<file path="config.mk">
export PLATFORM = asap7
export DESIGN_NAME = spmv_job_controller
export DESIGN_NICKNAME = d
export VERILOG_FILES = /design/src/rtl/spmv_job_controller.sv
export SDC_FILE = /design/constraint.sdc
export NUM_CORES = 1
export LEC_CHECK = 0
export ABC_AREA = 1
export BUFFER_PORTS_ARGS = -buffer_cell BUFx4_ASAP7_75t_R
export CORE_AREA = 1 1 35.9 36.1
export CORNER = TC
export DETAILED_ROUTE_END_ITERATION = 8
export DIE_AREA = 0 0 36.9 37.1
export MAX_ROUTING_LAYER = M5
export PLACE_DENSITY_LB_ADDON = 0.12
export SLEW_MARGIN = 30
export SYNTH_ARGS = -nofsm -noshare
export SYNTH_HDL_FRONTEND = slang
export SYNTH_SLANG_ARGS = --single-unit
export TNS_END_PERCENT = 50
</file>
<file path="constraint.sdc">
# times in ps, capacitances in fF
create_clock -name i_clk -period 590 [get_ports i_clk]
set_input_delay 59 -clock i_clk [delete_from_list [all_inputs] [get_ports i_clk]]
set_output_delay 59 -clock i_clk [all_outputs]
set_load 10 [all_outputs]
</file>
<file path="src/rtl/spmv_job_controller.sv">
// spmv_job_controller: doorbell poller and job sequencer for the SpMV engine, owning SRAM A/B outside jobs.
// Optional per-job watchdog enabled by defining SPMV_JOB_TIMEOUT_EN.
module spmv_job_controller #(
  parameter int AW            = 5,
  parameter int DW            = 256,
  parameter int DOORBELL_ADDR = 0,
  parameter int POLL_INTERVAL = 4,
  parameter int TIMEOUT_CYC   = 65535
) (
  input  logic          i_clk,
  input  logic          i_rst,
  input  logic [DW-1:0] i_rd_data_a,
  output logic [AW-1:0] o_addr_a,
  output logic          o_wr_en_a,
  output logic [DW-1:0] o_wr_data_a,
  output logic [AW-1:0] o_addr_b,
  output logic          o_wr_en_b,
  output logic [DW-1:0] o_wr_data_b,
  input  logic [AW-1:0] i_eng_addr_a,
  input  logic [AW-1:0] i_eng_addr_b,
  input  logic          i_eng_wr_en_a,
  input  logic          i_eng_wr_en_b,
  input  logic [DW-1:0] i_eng_wr_data_b,
  output logic          o_eng_start,
  output logic [7:0]    o_eng_job,
  input  logic          i_eng_done,
  output logic [2:0]    o_state,
  output logic          o_busy,
  output logic          o_done,
  output logic          o_err
);
  typedef enum logic [2:0] {IDLE, POLL, START, OPS, WB, DONE} state_t;
  localparam int IW = $clog2(POLL_INTERVAL + 1);
  state_t        state;
  logic [IW-1:0] icnt;
  logic [7:0]    n, job;
  logic [31:0]   cyc;
  logic          err, tmo, last, ops;
  logic [DW-1:0] status;
  logic          unused_rd;
  assign unused_rd = ^{i_rd_data_a[DW-1:16], i_rd_data_a[7:1]};
  // a job count of zero still runs a single job
  assign last = (n == 8'd0) || (job == n - 8'd1);
`ifdef SPMV_JOB_TIMEOUT_EN
  logic [31:0] wd;
  assign tmo = wd == 32'(TIMEOUT_CYC - 1);
  always_ff @(posedge i_clk or posedge i_rst)
    if (i_rst) wd <= '0;
    else if (state == START) wd <= '0;
    else if (state == OPS) wd <= wd + 32'd1;
`else
  assign tmo = 1'b0;
`endif
  always_ff @(posedge i_clk or posedge i_rst) begin
    if (i_rst) begin
      state <= IDLE;
      icnt  <= '0;
      n     <= '0;
      job   <= '0;
      cyc   <= '0;
      err   <= 1'b0;
    end else begin
      case (state)
        IDLE: begin
          icnt  <= (icnt == IW'(POLL_INTERVAL - 1)) ? '0 : icnt + 1'b1;
          state <= (icnt == IW'(POLL_INTERVAL - 1)) ? POLL : IDLE;
        end
        POLL: begin
          if (i_rd_data_a[0]) begin
            n     <= i_rd_data_a[15:8];
            err   <= 1'b0;
            cyc   <= '0;
            job   <= '0;
            state <= START;
          end else state <= IDLE;
        end
        START: state <= OPS;
        OPS: begin
          cyc <= (&cyc) ? cyc : cyc + 32'd1;
          if (i_eng_done) begin
            job   <= last ? job : job + 8'd1;
            state <= last ? WB : START;
          end else if (tmo) begin
            err   <= 1'b1;
            state <= WB;
          end
        end
        WB:      state <= DONE;
        default: state <= IDLE;
      endcase
    end
  end
  always_comb begin
    status        = '0;
    status[63:32] = cyc;
    status[15:8]  = n;
    status[1]     = err;
  end
  assign ops         = state == OPS;
  assign o_addr_a    = ops ? i_eng_addr_a : AW'(DOORBELL_ADDR);
  assign o_wr_en_a   = ops ? i_eng_wr_en_a : state == WB;
  assign o_wr_data_a = (state == WB) ? status : '0;
  assign o_addr_b    = ops ? i_eng_addr_b : '0;
  assign o_wr_en_b   = ops & i_eng_wr_en_b;
  assign o_wr_data_b = ops ? i_eng_wr_data_b : '0;
  assign o_eng_start = state == START;
  assign o_eng_job   = job;
  assign o_state     = state;
  assign o_busy      = (state != IDLE) && (state != POLL);
  assign o_done      = state == DONE;
  assign o_err       = err;
endmodule

</file>
# Word level (Yosys, flattened, before mapping)
# Index checks and enable logic that the tools add are counted.
# W data, S select, Z words.
[word_totals]
input_bits = 527
reg_bits = 54
word_cells = 50
[op_classes]
n_reduce_logical = 10
n_eq_ne = 12
n_mux = 18
n_addsub = 4
bitwise_logic = 1
[op_table]
columns = ["operator", "n"]
rows = [
  ["$mux W256", 1],
  ["$mux W32", 2],
  ["$mux W64", 1],
  ["$pmux W32 S2", 1],
  ["$add A32 B1 Y32 const B", 1],
  ["$reduce_and A32 Y1", 1],
  ["$mux W8", 3],
  ["$pmux W8 S2", 1],
  ["$pmux W3 S5", 1],
  ["$mux W5", 2],
  ["$eq A3 B2 Y1 const B", 3],
  ["$mux W3", 3],
  ["$add A8 B1 Y8 const B", 1],
  ["$eq A8 B8 Y1", 1],
  ["$logic_not A8 Y1", 1],
  ["$ne A2 B2 Y1 const B", 4],
  ["$sub A8 B1 Y8 const B", 1],
  ["$eq A3 B3 Y1 const B", 2],
  ["$reduce_and A4 Y1", 1],
  ["$add A3 B1 Y3 const B", 1],
  ["$eq A3 B1 Y1 const B", 1],
  ["$logic_not A3 Y1", 1],
  ["$ne A3 B1 Y1 const B", 1],
  ["$reduce_and A3 Y1", 1],
  ["8 further kinds", 9],
]

# Depth between registers and ports, before layout
# Gate-level depths: netlist (run 1).
[logic_depth]
ltp_word = 6
mapped_depth = 12

# Worst setup path after synthesis (run 1)
# OpenSTA, ideal clock, no wires.
[synth_timing]
kind = "reg2out"
from = "reg state[1] (netlist: o_state[1])"
to = "out o_wr_data_b[195]"
path_slack_ps = 200.3
required_time_ps = 531.0
stages_incl_launch_ff = 7
t_arrival_ps = 330.7
path_cell_list = "DFFASRHQNx1 -> INVx1 -> AND3x1 -> BUFx2 -> BUFx2 -> BUFx2 -> AND2x2"
[synth_between]
elab_chain_len = 2
[synth_lines]
columns = ["item", "line_no", "source"]
rows = [
  ["start, declared", "34", "state_t state;"],
  ["start signal, assigned", "66", "state <= (icnt == IW'(POLL_INTERVAL - 1)) ? POLL : IDLE;"],
  ["start signal, assigned", "82", "state <= last ? WB : START;"],
  ["$eq A3 B2 Y1", "99", "assign ops = state == OPS;"],
  ["$mux W256", "105", "assign o_wr_data_b = ops ? i_eng_wr_data_b : '0;"],
  ["end, declared", "18", "output logic [DW-1:0] o_wr_data_b,"],
]
# No other way between the ends.

# Final worst setup path (run 1)
[layout_timing]
from = "reg state[1] (netlist: o_state[1])"
to = "out o_wr_data_b[6]"
# The elaborated chain is that of the path after synthesis.

==> qor.txt, run 1 <==
largest net degree at the start of global routing = 64
Via-to-Cell Ratio = 5.27
Ports = 1,066
slew margin rel. = 0.490
syn avg cell area = 0.102 um2
post-DR wirelength/cell = 3.61 um
die height = 37.1 um
grt peak-use layer = M3
worst skew pair latency = 56 ps
nets = 2,154
placed cells = 1,941
GRT overflow = 0
RSZ-0062 raised after global routing = no
Post-Place Cell Area = 166 um2
chip width = 36.9 um
GRT Total Usage = 0.0767
core area = 1210 um2
first-pass GRT wire length = 8.88 mm
Clk pin slew, worst setup/hold paths = 24 ps
# clock sinks = 54
crit path capture type = output port
fin. max-slew vios = 0
Post-DRT Antenna Nets = 0
share of layout cells above drive strength 1 = 0.594
post-CTS setup buffers = 0
synth-to-layout area growth = 64.9%
Detail Placement HPWL = 6.40 mm
Crit Path Category = flip-flop to output port
pre-CTS WS = 119 ps
fmax = 2080 MHz
Vias = 10,274
Root Buffer = BUFx8
drt pass-1 iters = 4
Max clock buf depth = 2
setup TNS = 0 ps
CP Launch Type = flip-flop
M4 Track Usage GR = 0.0395
DRC viols = 0
RD Place Congestion = 0.727
register area share after synthesis = 0.201
Crit path arrival time = 421 ps
PortBufs = 601
CTS tree = built
Mapped Cells = 1,002
Distinct cells, synth = 28
Worst Hold Class = input port to async pin
critical path startpoint = o_state[1]$_DFFE_PP0P_
Fill cells = 5,021
worst-margin pin slew = 163 ps
M2 usage = 0.100
P per Cell Area = 11,800 nW/um2
outcome = finished, final reports clean
fin cells = 1,951
r2r startpoint = cyc[0]$_DFFE_PP0P_
final instance area = 168 um2
H-tree depth = 2
Routed WL = 7.04 mm
maxcap violations = 0
cts repair resizes = 0
Max Fanout on Critical Path = 63
Leak = 169 nW
Max VDD drop = 0.00293 V
crit path time final = 480 ps
most frequent cells in the layout = 601 x BUFx4, 322 x AND2x2, 217 x TIELOx1, 74 x NAND2x1, 68 x INVx1
Initial Util = 0.0839
WHS = 25.8 ps
Inserted Diodes = 0
vias in the first global route = 10,047
Layout Skew = 5.73 ps
Ys Warns = 1
synthesized area = 102 um2
setup slack after layout = 110 ps
cts hold-fix bufs = 0
Tcrit/Tclk final = 0.813
number of buffers created by CTS = 5
number of synthesized register bits = 54
row count = 129
initial DRC count = 81
grt M3 use = 0.103
data required time of the worst path = 531 ps
setup violators final = 0
commonest non-fill, non-tap cell in the layout = BUFx4
Final Hold Fails = 0
total die area = 1370 um2
cell families after synthesis:
logic type / count (synthesis) / synth area share
buffers and inverters: 337 / 0.224
AND/OR/NAND/NOR: 531 / 0.489
flip-flops: 54 / 0.201
XOR/XNOR: 7 / 0.0110
AO/OA/AOI/OAI: 71 / 0.0740
other: 2 / 0.000859
registers in the layout (all words and copies together) (netlist names):
signal	count
cyc	32
o_eng_job	8
icnt	3
o_state	3
n	8
synth_stat cells:
cell           n  share of area
NOR3x1         4         0.0063
INVx2          1        0.00057
AOI21x1       13          0.015
BUFx2        262           0.19
DFFASRHQNx1   54           0.20
AND4x1         2         0.0020
XOR2x2         6         0.0095
OR3x1         20          0.017
OR4x1          2         0.0020
AO21x1        23          0.020
AND2x2       322           0.28
NAND2x1       74          0.064
NOR2x2         2         0.0029
OA21x2         5         0.0050
AND2x4         1         0.0014
TIELOx1        1        0.00043
BUFx4          2         0.0020
AND3x1        20          0.017
XNOR2x2        1         0.0016
OAI21x1       30          0.034
NOR2x1        48          0.041
NAND3x2        2         0.0057
BUFx3          1        0.00086
NAND3x1       32          0.050
BUFx6f         2         0.0029
NAND2x2        2         0.0029
INVx1         69          0.030
TIEHIx1        1        0.00043
worst max-delay path, cell delays in order (launching register included):
cell,delay [ps]
DFFASRHQNx1,76
INVx1,24
AND3x1,34
BUFx10,36
BUFx3,66
AND2x2,50
BUFx4,41
cell type report:
| class | count | area (um2) | area share |
|---|---|---|---|
| multi-input combinational | 609 | 58.5 | 0.348 |
| inverter | 70 | 3.09 | 0.0184 |
| tap | 323 | 9.42 | 0.0561 |
| timing repair buffer | 616 | 63.4 | 0.377 |
| clock inverter | 3 | 0.350 | 0.00208 |
| clock buffer | 5 | 0.875 | 0.00521 |
| tie | 271 | 11.9 | 0.0706 |
| sequential | 54 | 20.5 | 0.122 |
final timing paths:
kind / endpoint / cells past startpoint / slack [ps]
setup / recovery: o_wr_data_b[6] / 6 / 110
hold / removal: cyc[8]$_DFFE_PP0P_ / 3 / 26
setup reg to reg: cyc[22]$_DFFE_PP0P_ / 11 / 117
hold reg to reg: cyc[3]$_DFFE_PP0P_ / 1 / 56
max in group asynchronous: cyc[29]$_DFFE_PP0P_ / 4 / 501
min in group i_clk: n[5]$_DFFE_PP0P_ / 2 / 28
routing by layer:
metal	wire, um	up-vias
M7	0	-
M6	0	0
M5	1080	0
M4	1040	416
M3	2790	1046
M2	2120	5012
M1	-	3800
where the power goes:
part,internal (W),total [W],switching (W)
Combinational,0.000548,0.00169,0.00114
Clock,0.0000330,0.0000804,0.0000474
Sequential,0.000156,0.000211,0.0000543
through the flow:
| stage | utilization | total power [W] |
|---|---|---|
| after CTS | 0.138 | 0.00201 |
| after detailed placement | 0.137 | 0.00192 |
| after global routing | 0.138 | 0.00206 |
| after floorplan | - | 0.00150 |
| after global placement | 0.137 | 0.00193 |
| final | 0.138 | 0.00198 |
Power figures use the tool's default switching activity.
==> run 2: changes to the inputs <==
--- a/config.mk
+++ b/config.mk
@@ -5,12 +5,12 @@
 export SDC_FILE = /design/constraint.sdc
 export NUM_CORES = 1
 export LEC_CHECK = 0
-export ABC_AREA = 1
+export ABC_AREA = 0
 export BUFFER_PORTS_ARGS = -buffer_cell BUFx4_ASAP7_75t_R
-export CORE_AREA = 1 1 35.9 36.1
+export CORE_AREA = 1 1 35.2 35.4
 export CORNER = TC
 export DETAILED_ROUTE_END_ITERATION = 8
-export DIE_AREA = 0 0 36.9 37.1
+export DIE_AREA = 0 0 36.2 36.4
 export MAX_ROUTING_LAYER = M5
 export PLACE_DENSITY_LB_ADDON = 0.12
 export SLEW_MARGIN = 30
==> constraint.sdc (replaced) <==
# times in ps, capacitances in fF
create_clock -name i_clk -period 450 [get_ports i_clk]
set_input_delay 45 -clock i_clk [delete_from_list [all_inputs] [get_ports i_clk]]
set_output_delay 45 -clock i_clk [all_outputs]
set_load 10 [all_outputs]
==> run 2 against run 1 <==
Effect of this change:
- count of clock-buffer cells in the layout is the same
- cell count shrank 4.8%
- register-to-register slack lost 89 ps
- hold slack worse by 12 ps
- routed wire length fell by 13%
- via count shrank 2.5%
- core utilization is 0.21 points lower
- final area shrank 5.0%
- critical path type unchanged
- sequential cell count is the same
- synthesized cell count is 9.7% lower
==> qor.txt, run 2 <==
Max Fanout on Critical Path = 74
Clk pin slew, worst setup/hold paths = 21 ps
Detail Placement HPWL = 5.45 mm
fin. max-slew vios = 0
Critical-path top delay cell = DFFASRHQNx1
Routed WL = 6.13 mm
RSZ-0062 raised after global routing = no
crit path time final = 428 ps
largest net degree at the start of global routing = 75
commonest non-fill, non-tap cell in the layout = BUFx4
synth-to-layout area growth = 71.8%
Layout Skew = 3.94 ps
Initial Util = 0.0793
most frequent cells in the layout = 601 x BUFx4, 293 x AND2x2, 217 x TIELOx1, 54 x DFFASRHQNx1, 54 x TIEHIx1
outcome = finished, final reports clean
P per Cell Area = 13,000 nW/um2
H-tree depth = 2
worst-margin pin slew = 122 ps
# clock sinks = 54
share of layout cells above drive strength 1 = 0.635
RD Place Congestion = 0.680
register area share after synthesis = 0.221
data required time of the worst path = 405 ps
delay-heaviest family, CP = buffers and inverters
Final Hold Fails = 0
Fill cells = 4,949
Via-to-Cell Ratio = 5.40
Vias = 10,022
number of synthesized register bits = 54
fmax = 2330 MHz
Worst Hold Class = input port to async pin
Async SR Flop Fraction = 1.00
slew margin rel. = 0.619
die height = 36.4 um
setup violators final = 0
worst skew pair latency = 53 ps
dominant cells by area after synthesis = AND2x2 28%, DFFASRHQNx1 22%, BUFx2 21%
crit path capture type = output port
setup TNS = 0 ps
Max VDD drop = 0.00174 V
Crit path arrival time = 383 ps
CTS tree = built
vias in the first global route = 9,665
Distinct cells, synth = 33
Reg with most FFs = cyc
Tcrit/Tclk final = 0.952
drt pass-1 iters = 4
Ports = 1,066
Inserted Diodes = 0
crit-path cells = INVx2 > AND3x2 > BUFx3 > BUFx10 > AND2x2 > BUFx4
Mapped Cells = 905
number of buffers created by CTS = 5
ys flop type = DFFASRHQNx1
syn avg cell area = 0.103 um2
Synth top cells by count = 294 x AND2x2, 264 x BUFx2, 54 x DFFASRHQNx1
Leak = 169 nW
WHS = 13.5 ps
PortBufs = 601
maxcap violations = 0
GRT Total Usage = 0.0683
GRT overflow = 0
Root Buffer = BUFx8
Crit Path Category = flip-flop to output port
nets = 2,066
row count = 127
chip width = 36.2 um
share of the synthesized area in the top cell type = 0.277
Max stage delay on crit path = 76 ps
Max clock buf depth = 2
first-pass GRT wire length = 7.86 mm
Bufs and invs on worst path = 4
Largest register FFs = 32
total die area = 1320 um2
CP Launch Type = flip-flop
DRC viols = 0
Post-DRT Antenna Nets = 0
core area = 1170 um2
initial DRC count = 108
Ys Warns = 1
synthesized area = 92.8 um2
post-DR wirelength/cell = 3.30 um
most frequent cell after synthesis = AND2x2
post-synth top area cell = AND2x2
run 2: cell types whose count changed in the layout (fill, tap and decap cells not counted), moves of 18 or more:
cell	before	now
NAND3x1	32	0
NAND2x1	74	17
AND2x2	322	293
OR4x1	2	20
INVx1	68	40
run 2: per-stage QoR:
step / instance area (um2) / utilization / instances / setup WS [ps] / power [W]
final: 159 / 0.136 / 1857 / 21.6 / 0.00208
after global placement: 158 / 0.135 / 1846 / 21.9 / 0.00201
after floorplan: 105 / - / 1174 / 42.3 / 0.00153
after CTS: 159 / 0.136 / 1855 / 9.07 / 0.00210
after global routing: 159 / 0.136 / 1857 / 0.747 / 0.00215
after detailed placement: 158 / 0.135 / 1848 / 22.9 / 0.00200
run 2: what timing repair did:
action	4_1_cts	5_1_grt
resized for setup	0	3
hold buffers	0	0
endpoints found under the setup margin	0	99
setup buffers	0	2
run 2: layout make-up:
class | instances | area, um2 | share of cell area
tie cells | 271 | 11.9 | 0.0743
clock inverters | 2 | 0.175 | 0.00110
repair buffers | 628 | 64.4 | 0.404
flip-flops and latches | 54 | 20.5 | 0.128
inverters | 42 | 1.87 | 0.0117
multi-input cells | 537 | 50.5 | 0.317
well taps | 318 | 9.27 | 0.0582
clock buffers | 5 | 0.875 | 0.00549
run 2: final timing paths:
check	from	end	slack [ps]	cells after the start
min in group i_clk	i_rd_data_a[10]	n[2]$_DFFE_PP0P_	21	2
setup / recovery	o_state[0]$_DFFE_PP0P_	o_wr_data_b[99]	22	6
hold reg to reg	icnt[2]$_DFFE_PP0P_	icnt[2]$_DFFE_PP0P_	58	1
setup reg to reg	cyc[3]$_DFFE_PP0P_	cyc[27]$_DFFE_PP0P_	28	7
hold / removal	i_rst	n[4]$_DFFE_PP0P_	13	2
max in group asynchronous	i_rst	cyc[13]$_DFFE_PP0P_	330	4
run 2: worst reg2reg max path, stage by stage, from the launching register on:
cell and delay, ps:
DFFASRHQNx1 75, OR5x1 70, OR4x2 65, OR4x1 61, OR3x1 46, OR3x1 42
OR3x1 34, AOI21x1 13
run 2: cell families (layout without fill, tap and decap cells):
| kind of cell | count (synthesis) | in the layout | synth area share |
|---|---|---|---|
| compound gates | 99 | 99 | 0.117 |
| xor+xnor | 8 | 8 | 0.0138 |
| other cells | 2 | 271 | 0.000943 |
| simple gates | 430 | 430 | 0.413 |
| buf+inv | 312 | 677 | 0.235 |
| flops | 54 | 54 | 0.221 |
run 2: power breakdown:
| group | internal [W] | switching [W] |
|---|---|---|
| Clock | 0.0000407 | 0.0000543 |
| Sequential | 0.000136 | 0.0000349 |
| Combinational | 0.000608 | 0.00120 |
| Total | 0.000784 | 0.00129 |
run 2: per-layer routing:
layer  wire length, um  track usage  share of wire  up-vias
M5                 669       0.0296           0.11        0
M2                2490        0.120           0.41     4979
M3                2150       0.0819           0.35      999
M7                   0            -              0        -
M4                 823       0.0314           0.13      406
M1                   -            -              -     3638
M6                   0            -              0        0
